--- src/rtl/bcd_scan_display.sv ---
`default_nettype none
// ============================================================================
// Module   : bcd_scan_display
// Purpose  : Time-multiplexed driver for a 4-digit common-anode seven-segment
//            display. Captures three BCD digits on a load strobe, scans the
//            anodes at a programmable rate and encodes each digit into
//            active-low segment patterns.
// Ports    : clk      - system clock, rising edge
//            reset    - synchronous, active-high reset
//            load     - capture strobe for hundreds/tens/ones
//            hundreds - BCD hundreds digit (4 bits)
//            tens     - BCD tens digit (4 bits)
//            ones     - BCD ones digit (4 bits)
//            an       - active-low anode enables, an[0] = rightmost digit
//            seg      - active-low segments {g,f,e,d,c,b,a}
//            dp       - active-low decimal point, held off
// Params   : REFRESH_DIV - clock cycles per digit slot (>= 2)
// Macro    : LEADING_ZERO_BLANK_EN - blank leading zeros in the hundreds and
//            tens positions (anode stays asserted for blanked digits)
// Revision : 1.0 - initial release
// ============================================================================
module bcd_scan_display #(
  parameter int REFRESH_DIV = 100_000
) (
  input  logic       clk,
  input  logic       reset,
  input  logic       load,
  input  logic [3:0] hundreds,
  input  logic [3:0] tens,
  input  logic [3:0] ones,
  output logic [3:0] an,
  output logic [6:0] seg,
  output logic       dp
);

  localparam int                 c_DIV_W    = (REFRESH_DIV > 2) ? $clog2(REFRESH_DIV) : 1;
  localparam logic [c_DIV_W-1:0] c_DIV_LAST = c_DIV_W'(REFRESH_DIV - 1);

  localparam logic [1:0] c_SLOT_ONES = 2'd0;
  localparam logic [1:0] c_SLOT_TENS = 2'd1;
  localparam logic [1:0] c_SLOT_HUND = 2'd2;
  localparam logic [1:0] c_SLOT_NONE = 2'd3;

  localparam logic [6:0] c_SEG_BLANK = 7'h7F;
  localparam logic [6:0] c_SEG_DASH  = 7'h3F;
  localparam logic [3:0] c_AN_OFF    = 4'b1111;

  logic [c_DIV_W-1:0] r_div_cnt;
  logic [1:0]         r_slot;
  logic [3:0]         r_h;
  logic [3:0]         r_t;
  logic [3:0]         r_o;
  logic [3:0]         r_an;
  logic [6:0]         r_seg;
  logic               r_dp;

  logic               w_slot_end;
  logic [3:0]         w_digit;
  logic               w_blank;
  logic [3:0]         w_an;
  logic [6:0]         w_seg;

  function automatic logic [6:0] f_encode(input logic [3:0] i_d);
    logic [6:0] v;
    case (i_d)
      4'd0:    v = 7'h40;
      4'd1:    v = 7'h79;
      4'd2:    v = 7'h24;
      4'd3:    v = 7'h30;
      4'd4:    v = 7'h19;
      4'd5:    v = 7'h12;
      4'd6:    v = 7'h02;
      4'd7:    v = 7'h78;
      4'd8:    v = 7'h00;
      4'd9:    v = 7'h10;
      default: v = c_SEG_DASH;  // nibbles 10-15 are not BCD
    endcase
    return v;
  endfunction

  assign w_slot_end = (r_div_cnt == c_DIV_LAST);

  // Next display values are derived from the slot and captures as they stand
  // before the edge, so the outputs trail r_slot by exactly one cycle.
  always_comb begin
    w_digit = 4'd0;
    w_blank = 1'b0;
    w_an    = c_AN_OFF;
    case (r_slot)
      c_SLOT_ONES: begin
        w_digit = r_o;
        w_an    = 4'b1110;
      end
      c_SLOT_TENS: begin
        w_digit = r_t;
        w_an    = 4'b1101;
`ifdef LEADING_ZERO_BLANK_EN
        w_blank = (r_h == 4'd0) && (r_t == 4'd0);
`endif
      end
      c_SLOT_HUND: begin
        w_digit = r_h;
        w_an    = 4'b1011;
`ifdef LEADING_ZERO_BLANK_EN
        w_blank = (r_h == 4'd0);
`endif
      end
      default: begin
        // Fourth position is not populated: anode off, segments dark.
        w_blank = 1'b1;
        w_an    = c_AN_OFF;
      end
    endcase
    w_seg = w_blank ? c_SEG_BLANK : f_encode(w_digit);
  end

  always_ff @(posedge clk) begin
    if (reset) begin
      r_div_cnt <= '0;
      r_slot    <= c_SLOT_ONES;
      r_h       <= 4'd0;
      r_t       <= 4'd0;
      r_o       <= 4'd0;
      r_an      <= c_AN_OFF;
      r_seg     <= c_SEG_BLANK;
      r_dp      <= 1'b1;
    end else begin
      if (load) begin
        r_h <= hundreds;
        r_t <= tens;
        r_o <= ones;
      end
      if (w_slot_end) begin
        r_div_cnt <= '0;
        r_slot    <= r_slot + 2'd1;
      end else begin
        r_div_cnt <= r_div_cnt + c_DIV_W'(1);
      end
      r_an  <= w_an;
      r_seg <= w_seg;
      r_dp  <= 1'b1;
    end
  end

  assign an  = r_an;
  assign seg = r_seg;
  assign dp  = r_dp;

endmodule
`default_nettype wire
--- config.mk ---
export PLATFORM = asap7
export DESIGN_NAME = bcd_scan_display
export DESIGN_NICKNAME = d
export VERILOG_FILES = /design/src/rtl/bcd_scan_display.sv
export SDC_FILE = /design/constraint.sdc
export NUM_CORES = 1
export LEC_CHECK = 0
export BUFFER_PORTS_ARGS = -buffer_cell BUFx2_ASAP7_75t_R
export CORE_MARGIN = 2.5
export CORE_UTILIZATION = 40
export CORNER = TC
export DETAILED_ROUTE_END_ITERATION = 8
export SKIP_LAST_GASP = 1
export SYNTH_ARGS = -nofsm -noshare
export SYNTH_HDL_FRONTEND = slang
export SYNTH_SLANG_ARGS = --single-unit
--- constraint.sdc ---
# times in ps, capacitances in fF
create_clock -name clk -period 310 [get_ports clk]
set_input_delay 31 -clock clk [delete_from_list [all_inputs] [get_ports clk]]
set_output_delay 31 -clock clk [all_outputs]
set_load 10 [all_outputs]
# Word-level counts from Yosys, hierarchy flattened
# Memories as Yosys holds them, arrays and structs flattened. A register that Yosys moved wholly into a read port is not among the register bits.
# Cells that the tools add are included.
# word_totals
reg_bits	35
mem_bits_ro	112
input_bits	15
output_inout_bits	12
wordCells	19
mem_count	1
# mem_list
name	words	width	read_ports	rd_clocked_by_memory_dff	write_ports	line_no	source
(no name shown)	16	7	1	1	0	65	case (i_d)
# op_classes
n_addsub	2
eq_ne	3
mux	2
bitwise_logic	1
n_reduce_logical	4
# ops
operator	n
17-bit by 1-bit adder with 17-bit output, second input constant	1
17-bit == test, second input constant	1
4-bit one-hot mux with 3 select lines	1
3-bit one-hot mux with 3 select lines	1
2-bit OR reduction	2
3-bit OR reduction	1
2-bit by 1-bit adder with 2-bit output, second input constant	1
2-bit by 1-bit == test with 1-bit output, second input constant	1
2-bit == test, second input constant	1
2-bit logical NOT	1
1-bit NOT	1

# Longest topological paths before layout
# Gate-level depths: netlist of run 1.
# depth
depth_word	4
mapped_depth	7
mapped_depth_nobuf	5

# Worst setup path before layout of run 1
# OpenSTA, ideal clock, no wires.
# synth_timing
kind	register to register
start	register r_div_cnt[0]
end	register r_div_cnt[15]
setup_time_ps	15.0
t_arrival_ps	269.8
t_required_ps	295.0
slack_ps	25.2
stages_incl_launch_ff	7
n_path_buf	1
period_less_slack_ps	284.8
path_cell_list	DFFHQNx1 -> OR5x1 -> BUFx6f -> OR3x2 -> OR3x1 -> XOR2x2 -> AND2x4
# synth_between
elab_chain_len	2
word_cells_on_any_way	3
classes_between	add/sub (1); eq/ne (1); reduce/logical (1)
# synth_lines
item	line_no	source
start: declaration	48	logic [c_DIV_W-1:0] r_div_cnt;
start signal: assignment	137	r_div_cnt <= r_div_cnt + c_DIV_W'(1);
parallel branches: the longest is 2 deep, another holds 17-bit by 1-bit adder with 17-bit output	-	
# Several ways; the timed one is not identified.
# A chain may end at the register's enable or synchronous reset.

# Final worst setup path of run 1
# Ends and elaborated chain as after synthesis.

==> results of run 1 <==
==> cells in the mapped netlist <==
master    instances
TIEHIx1           1
OR5x1             1
OA22x2            1
OR2x2             8
NAND2x1          25
OA211x2          16
BUFx3             1
INVx1            25
NAND3x1           1
AND3x2            1
AOI21x1           1
OA21x2            3
DFFHQNx1         41
XNOR2x2           2
AO221x1           1
OAI21x1           5
BUFx6f            1
OR3x1            14
AND2x4            1
AND5x1            1
XOR2x2            4
OR4x1             3
AND3x1           21
AND2x2            3
BUFx2             9
NOR2x1            5
OR2x4             1
OR3x2             1
AND4x1            3
AO21x1            7
==> cell usage in the layout, fill, tap and decap left out, types with 3 or more instances in the layout <==
master     n
NAND2x1   25
INVx1     25
OR3x1     14
OA21x2     3
BUFx2     41
OR2x2      8
NOR2x1     5
OR4x1      3
AND3x1    21
BUFx3      6
AND2x2     3
DFFHQNx1  41
XOR2x2     4
OAI21x1    5
AO21x1     7
OA211x2   16
AND4x1     3
==> sequential cells by signal, summed over array words and instances (netlist names) <==
register,cells
an,3
r_div_cnt,17
r_h,4
r_o,4
r_slot,2
r_t,4
seg,7
==> critical path, stage by stage (launching register included) <==
cell,delay [ps]
DFFHQNx1,73
OR5x1,62
OR3x2,42
OR3x1,41
XOR2x2,39
AND2x4,18
==> per-layer routing <==
metal / wire length, um / global-route usage (%)
M2: 205 / 7.092
M4: 28 / 1.389
M7: 0 / 0
M6: 0 / 0
M3: 162 / 4.679
M5: 26 / 1.780
==> report_power, final <==
part | internal (mW) | total, mW | leakage [nW] | switching [mW]
sequential | 0.163 | 0.167 | 9.14 | 0.00402
clock | 0.0255 | 0.0730 | 0.546 | 0.0474
combinational | 0.0221 | 0.0508 | 16.9 | 0.0286
==> repair_timing <==
| action | in CTS | in global routing |
|---|---|---|
| hold endpoints to repair | 0 | 11 |
| gates resized for setup | 0 | 0 |
| hold buffers | 0 | 11 |
==> how the worst min path moves through the flow <==
stage | startpoint | to | slack (ps) | depth (start not counted)
2_1_floorplan | reset | r_div_cnt[6] | 46 | 2
3_3_place_gp | r_div_cnt[4] | r_div_cnt[4] | 66 | 2
3_5_place_dp | r_div_cnt[4] | r_div_cnt[4] | 66 | 2
4_1_cts | tens[0] | r_t[0] | 1 | 2
5_1_grt | hundreds[3] | r_h[3] | 0.03 | 2
6_report | hundreds[3] | r_h[3] | 3 | 2
==> final cells by class <==
class                      instances  area (um2)  share of cell area [%]
clock buffer                       7      0.5540                   1.769
timing repair buffer              41       3.076                   9.823
tap                               58       1.691                   5.400
sequential                        41       11.96                   38.18
tie                                2     0.08748                  0.2793
inverter                          25       1.094                   3.492
multi-input combinational        129       12.86                   41.06
==> kinds of logic after synthesis <==
kind of cell,Yosys count,share of synthesized area (%)
AO/OA/AOI/OAI,34,14.07
XOR/XNOR,6,3.585
buffers and inverters,36,7.387
flip-flops,41,44.54
other,1,0.1630
AND/OR/NAND/NOR,89,30.26
==> metrics, run 1 <==
Max-Cap Viols=0; CP Launch Point=r_div_cnt[0]; Worst VDD drop=1.660 mV; RSZ-0062 raised after global routing=false; share of cells above drive strength 1=36.33%; Power Total=0.2904 mW; Num CTS Buffers=5; CTS tree=built; Pleak=26.57 nW; htree depth=2; n_diodes=0; drt total wl=421 um; core area=63.42 um2; GRT Total Usage=3.015%; Setup-failing EPs final=0; worst clock skew=4.479 ps; FF+latch count, synth=41; Layout Area Growth over Synthesis=16.67%; die area=174.0 um2; FILL cells=366; Clk pin slew, worst setup/hold paths=37 ps; Hold Fails Final Rpt=0; Clk Latency, worst-skew pair=53 ps; final net count=260; antenna-violating nets left=0; CP arrival=328 ps; Register-to-Register Path Depth=5; Bufs on Longest Clock Path=2; syn avg cell area=0.1297 um2; Finished Cell Area=31.32 um2; Reg-to-Reg End=r_div_cnt[15]; YS warnings=1; largest net degree at the start of global routing=25; Final TNS setup=0 ps; Max Fclk=3.492 GHz; Ports=27; post-synth top area share=44.54%; WHS=3.393 ps; vias=1699; Non-Filler Instances=303; Post-CTS Setup Inserts=0; die extent in x=13.19 um; setup slack, reg-to-reg=24 ps; number of buffers added on ports=24; # placed instances=285; Synth area leaders=DFFHQNx1 45%, NAND2x1 8.1%, OA211x2 7.0%; PD cells=9274 nW/um2; global-route wire length before repair=703 um; hpwl dp=321.7 um; Via density=5.607; Setup CP Type=flop to flop; Critical Path End Type=flop; vias in the first global route=1570; Slew Limit Fails=0; GPL Wtd Cong=0.5268; post-synthesis cell count=207; Seq/Total Area, Yosys=44.54%; relative slew slack=40.70%; Tcrit/Tclk final=92.39%; die height=13.19 um; crit path capture=r_div_cnt[15]; clock root cell=BUFx2; status=complete, no violations; Core Rows=29; pre-CTS setup slack=26.31 ps; Post-DP Area=29.96 um2; Tmin final=286.4 ps; RR Startpoint=r_div_cnt[0]; worst-margin pin slew=189.8 ps; Wirelength per Cell=1.389 um; GRT Residual Overflow=0; Synth area leader=DFFHQNx1; crit start category=flop; 1st-pass router iterations=4; synthesized area=26.84 um2; utilization after layout=49.38%; starting density of the core=42.32%; worst hold path type=input pin to flop; setup ws final=23.60 ps; DRC viols=0; initial DRC count=34; WP data required=351 ps; Max FO, Critical Path=6; clk sinks=41; Cell variety after synth=30
Power figures use the tool's default switching activity.
==> run 2: changes to the inputs <==
--- a/config.mk
+++ b/config.mk
@@ -10,6 +10,8 @@
 export CORE_UTILIZATION = 40
 export CORNER = TC
 export DETAILED_ROUTE_END_ITERATION = 8
+export HOLD_SLACK_MARGIN = 10.0
+export RECOVER_POWER = 25
 export SKIP_LAST_GASP = 1
 export SYNTH_ARGS = -nofsm -noshare
 export SYNTH_HDL_FRONTEND = slang
==> constraint.sdc (replaced) <==
# times in ps, capacitances in fF
create_clock -name clk -period 265 [get_ports clk]
set_input_delay 26.5 -clock clk [delete_from_list [all_inputs] [get_ports clk]]
set_output_delay 26.5 -clock clk [all_outputs]
set_load 10 [all_outputs]
==> run 2 against run 1 <==
Against the previous run:
- register-to-register slack got worse by 21 ps
- largest cell class unchanged
- final area grew 6.0%
- highest routed layer unchanged
- total power is 18% higher
- sequential power increased by 17%
- die area unchanged
- final cell count rose by 6.9%
- maximum frequency up 9.2%
- non-clock buffer count increased by 21
- clock skew is 0.51 ps higher
- core utilization is 2.9 points higher
==> metrics, run 2 (same netlist as run 1, synthesis figures left out) <==
status=complete, no violations; Power Total=0.3429 mW; commonest non-fill, non-tap cell in the layout=BUFx2; utilization after layout=52.32%; WHS=14.91 ps; Pleak=30.32 nW; Clk pin slew, worst setup/hold paths=37 ps; RR Startpoint=r_div_cnt[3]; drt total wl=442 um; max reg flops=17; GPL Wtd Cong=0.5434; vias=1782; Setup-failing EPs final=0; Clk Latency, worst-skew pair=54 ps; hpwl dp=343.1 um; global-route wire length before repair=727 um; Via density=5.500; largest net degree at the start of global routing=25; Max Fclk=3.811 GHz; CP Launch Point=r_div_cnt[3]; DRC viols=0; Bufs on Longest Clock Path=2; Worst VDD drop=1.993 mV; number of buffers added on ports=24; worst clock skew=4.991 ps; Tmin final=262.4 ps; Core Rows=29; Ports=27; initial DRC count=58; GRT Total Usage=3.085%; setup ws final=2.627 ps; worst hold path type=input pin to flop; CP arrival=304 ps; core area=63.42 um2; RSZ-0062 raised after global routing=true; starting density of the core=42.32%; clk sinks=41; most frequent cells in the layout=43 x BUFx2, 41 x DFFHQNx1, 25 x INVx1, 25 x NAND2x1, 24 x BUFx3; Tcrit/Tclk final=99.01%; PD cells=10330 nW/um2; 1st-pass router iterations=3; CTS tree=built; crit start category=flop; die height=13.19 um; clock root cell=BUFx2; final net count=281; Critical Path End Type=flop; pre-CTS setup slack=9.216 ps; relative slew slack=64.53%; worst-margin pin slew=113.5 ps; Num CTS Buffers=5; Slew Limit Fails=0; Layout Area Growth over Synthesis=23.63%; vias in the first global route=1671; antenna-violating nets left=0; hold wc startpoint=hundreds[3]; share of cells above drive strength 1=41.35%; Reg with most FFs=r_div_cnt; Max-Cap Viols=0; Max FO, Critical Path=4; Wirelength per Cell=1.364 um; die extent in x=13.19 um; FILL cells=346; WP data required=307 ps; die area=174.0 um2; n_diodes=0; Setup CP Type=flop to flop; GRT Residual Overflow=0; htree depth=2; Hold Fails Final Rpt=0
[run 2: layout make-up]
class	instances	area (um2)	share of cell area (%)
multi-input combinational	129	12.86	38.75
tie	2	0.08748	0.2636
inverter	25	1.094	3.295
clock buffer	7	0.5540	1.670
timing repair buffer	62	4.943	14.89
sequential	41	11.96	36.03
tap	58	1.691	5.097
[run 2: path summary, 6_finish.rpt]
kind                   end  slack (ps)  depth (start not counted)
max          r_div_cnt[15]           3                          5
min                 r_h[3]          15                          3
max reg2reg  r_div_cnt[15]           3                          5
min reg2reg  r_div_cnt[16]          67                          2
[run 2: stage by stage]
step                      std cells  setup TNS, ps  cell area (um2)
after detailed placement        303              0            31.59
after global placement          303              0            31.59
after floorplan                 208         -31.62            26.89
final                           324              0            33.18
after global routing            324         -2.708            33.18
after CTS                       323              0            33.10
[run 2: layer usage]
metal / vias to the layer above / track usage [%] / wire, um
M5: 0 / 1.689 / 22
M3: 46 / 5.088 / 182
M6: 0 / 0 / 0
M2: 915 / 7.192 / 206
M1: 807 / - / -
M7: - / 0 / 0
M4: 14 / 1.232 / 31
[run 2: worst max-delay path: stages, from the launching register on]
cell,delay [ps]
DFFHQNx1,58
OR5x1,54
OR3x2,40
OR3x1,42
XOR2x2,40
AND2x4,18
[run 2: power breakdown]
part,internal (mW),switching (mW),leakage (nW)
sequential,0.190,0.00425,9.14
clock,0.0299,0.0559,0.546
combinational,0.0279,0.0347,20.6
[run 2: repair_timing]
item	in CTS	in global routing
gates resized for setup	0	0
setup endpoints to repair	0	1
hold buffers	13	0
setup buffers	0	1
hold endpoints to repair	15	0
==> run 3: changes to the inputs <==
--- a/config.mk
+++ b/config.mk
@@ -12,6 +12,7 @@
 export DETAILED_ROUTE_END_ITERATION = 8
 export HOLD_SLACK_MARGIN = 10.0
 export RECOVER_POWER = 25
+export SETUP_SLACK_MARGIN = 5.0
 export SKIP_LAST_GASP = 1
 export SYNTH_ARGS = -nofsm -noshare
 export SYNTH_HDL_FRONTEND = slang
==> run 3 against run 2 <==
Against the previous run:
- final cell count grew 0.31%
- non-clock buffer count did not move
- hold slack lost 0.42 ps
- sequential cell count stayed put
- final area rose by 1.1%
- via count shrank 0.34%
- register-to-register slack better by 4 ps
- clock power rose by 24%
- worst setup slack better by 4.5 ps
- core utilization grew 0.60 points
- global-route usage about the same
- maximum frequency is 1.7% higher
- critical endpoint unchanged
- largest cell class unchanged
- largest power group unchanged
==> metrics, run 3 (same netlist as run 1, synthesis figures left out) <==
Tcrit/Tclk final=97.32%; Critical Path End Type=flop; antenna-violating nets left=0; commonest non-fill, non-tap cell in the layout=BUFx2; Slowest cell on crit path=DFFHQNx1; Top delay family on crit path=simple AND/OR/NAND/NOR gates; crit start category=flop; clock root cell=BUFx2; Clk Latency, worst-skew pair=53 ps; global-route wire length before repair=729 um; Max-Cap Viols=0; sequential cell area=11.96 um2; vias=1776; drt total wl=430 um; PD cells=10820 nW/um2; Slew Limit Fails=0; Power Total=0.3632 mW; Final TNS setup=0 ps; WP data required=308 ps; Setup CP Type=flop to flop; CP Launch Point=r_div_cnt[0]; htree depth=2; Hold Fails Final Rpt=0; WL M4=28 um; worst clock skew=4.636 ps; starting density of the core=42.32%; die area=174.0 um2; Layout Area Growth over Synthesis=25.04%; n_diodes=0; initial DRC count=64; Finished Cell Area=33.56 um2; die extent in x=13.19 um; RR Startpoint=r_div_cnt[0]; GRT Total Usage=3.111%; core area=63.42 um2; M2 WL=207 um; Via density=5.465; relative slew slack=64.35%; Most Crowded Layer GR=M2; Ports=27; Clk pin slew, worst setup/hold paths=38 ps; number of buffers added on ports=24; status=complete, no violations; worst-margin pin slew=114.1 ps; Reg-to-Reg End=r_div_cnt[15]; FILL cells=318; most frequent cells in the layout=42 x BUFx2, 41 x DFFHQNx1, 25 x INVx1, 25 x NAND2x1, 22 x BUFx3; crit path capture=r_div_cnt[15]; worst hold path type=input pin to flop; utilization after layout=52.92%; max reg flops=17; Num CTS Buffers=5; critical-path cell list=OR5x1, OR3x2, OR3x1, XOR2x2, AND2x4; Post-DP Area=31.48 um2; Bufs on Longest Clock Path=2; wire length on M3=175 um; Register-to-Register Path Depth=5; Max FO, Critical Path=4; critical path depth in cells=5; DRC viols=0; M3 usage=5.139%; GPL Wtd Cong=0.5339; final net count=281; Worst VDD drop=2.558 mV; setup slack, reg-to-reg=7 ps; Core Rows=29; Pleak=31.17 nW; Max Fclk=3.877 GHz; CP max stage delay=58 ps; largest net degree at the start of global routing=25; Tmin final=257.9 ps; CP arrival=301 ps; crit path buf inv count=0; 1st-pass router iterations=3; GR Layer Usage M4=1.277%; M2 Resource Use GR=7.418%; Reg with most FFs=r_div_cnt; RSZ-0062 raised after global routing=true; GRT Residual Overflow=0; clk sinks=41; Wirelength per Cell=1.323 um; multi-input combinational cell area=12.87 um2; die height=13.19 um; Setup-failing EPs final=0; vias in the first global route=1662; CTS tree=built; share of cells above drive strength 1=41.95%; hpwl dp=340.5 um
run 3: per-layer routing:
metal | up-vias | share of wire [%]
M4 | 14 | 6.5
M2 | 904 | 48
M6 | 0 | 0
M5 | 0 | 4.2
M3 | 50 | 41
M1 | 808 | -
M7 | - | 0
run 3: cell type report:
cell class,count,area share [%]
multi-input cells,129,38.36
flip-flops and latches,41,35.62
repair buffers,62,15.07
well taps,58,5.039
inverters,25,3.258
clock buffers,8,2.389
tie cells,2,0.2606
run 3: worst min-delay path, delay by kind of cell:
kind	cells	cell delay (ps)
buffers and inverters	2	31
AOI/OAI and AO/OA	1	29
run 3: how the worst min path moves through the flow:
stage / startpoint / end / slack (ps) / cells past startpoint
2_1_floorplan: reset / r_div_cnt[6] / 41 / 2
3_3_place_gp: ones[3] / r_o[3] / 62 / 2
3_5_place_dp: hundreds[2] / r_h[2] / 62 / 2
4_1_cts: hundreds[2] / r_h[2] / 12 / 3
5_1_grt: tens[0] / r_t[0] / 11 / 3
6_report: hundreds[2] / r_h[2] / 14 / 3
run 3: power breakdown:
part           switching, mW  leakage [nW]  internal, mW
logic                 0.0345          21.1        0.0280
clock network         0.0575         0.921        0.0486
registers            0.00419          9.14         0.190
run 3: stage by stage:
stage,instances,setup WS (ps),hold slack (ps)
global placement,301,11.55,61.88
detailed placement,301,10.43,62.02
global route,325,2.630,10.53
finish,325,7.091,14.49
CTS,322,5.984,11.98
floorplan,208,-19.67,41.22
run 3: repair_timing:
| action | 4_1_cts | 5_1_grt |
|---|---|---|
| gates resized for setup | 0 | 1 |
| cloned | 0 | 0 |
| setup buffers | 0 | 3 |
| pin swaps | 3 | 1 |
| hold buffers | 13 | 0 |
| hold endpoints to repair | 15 | 0 |
| endpoints found under the setup margin | 1 | 3 |
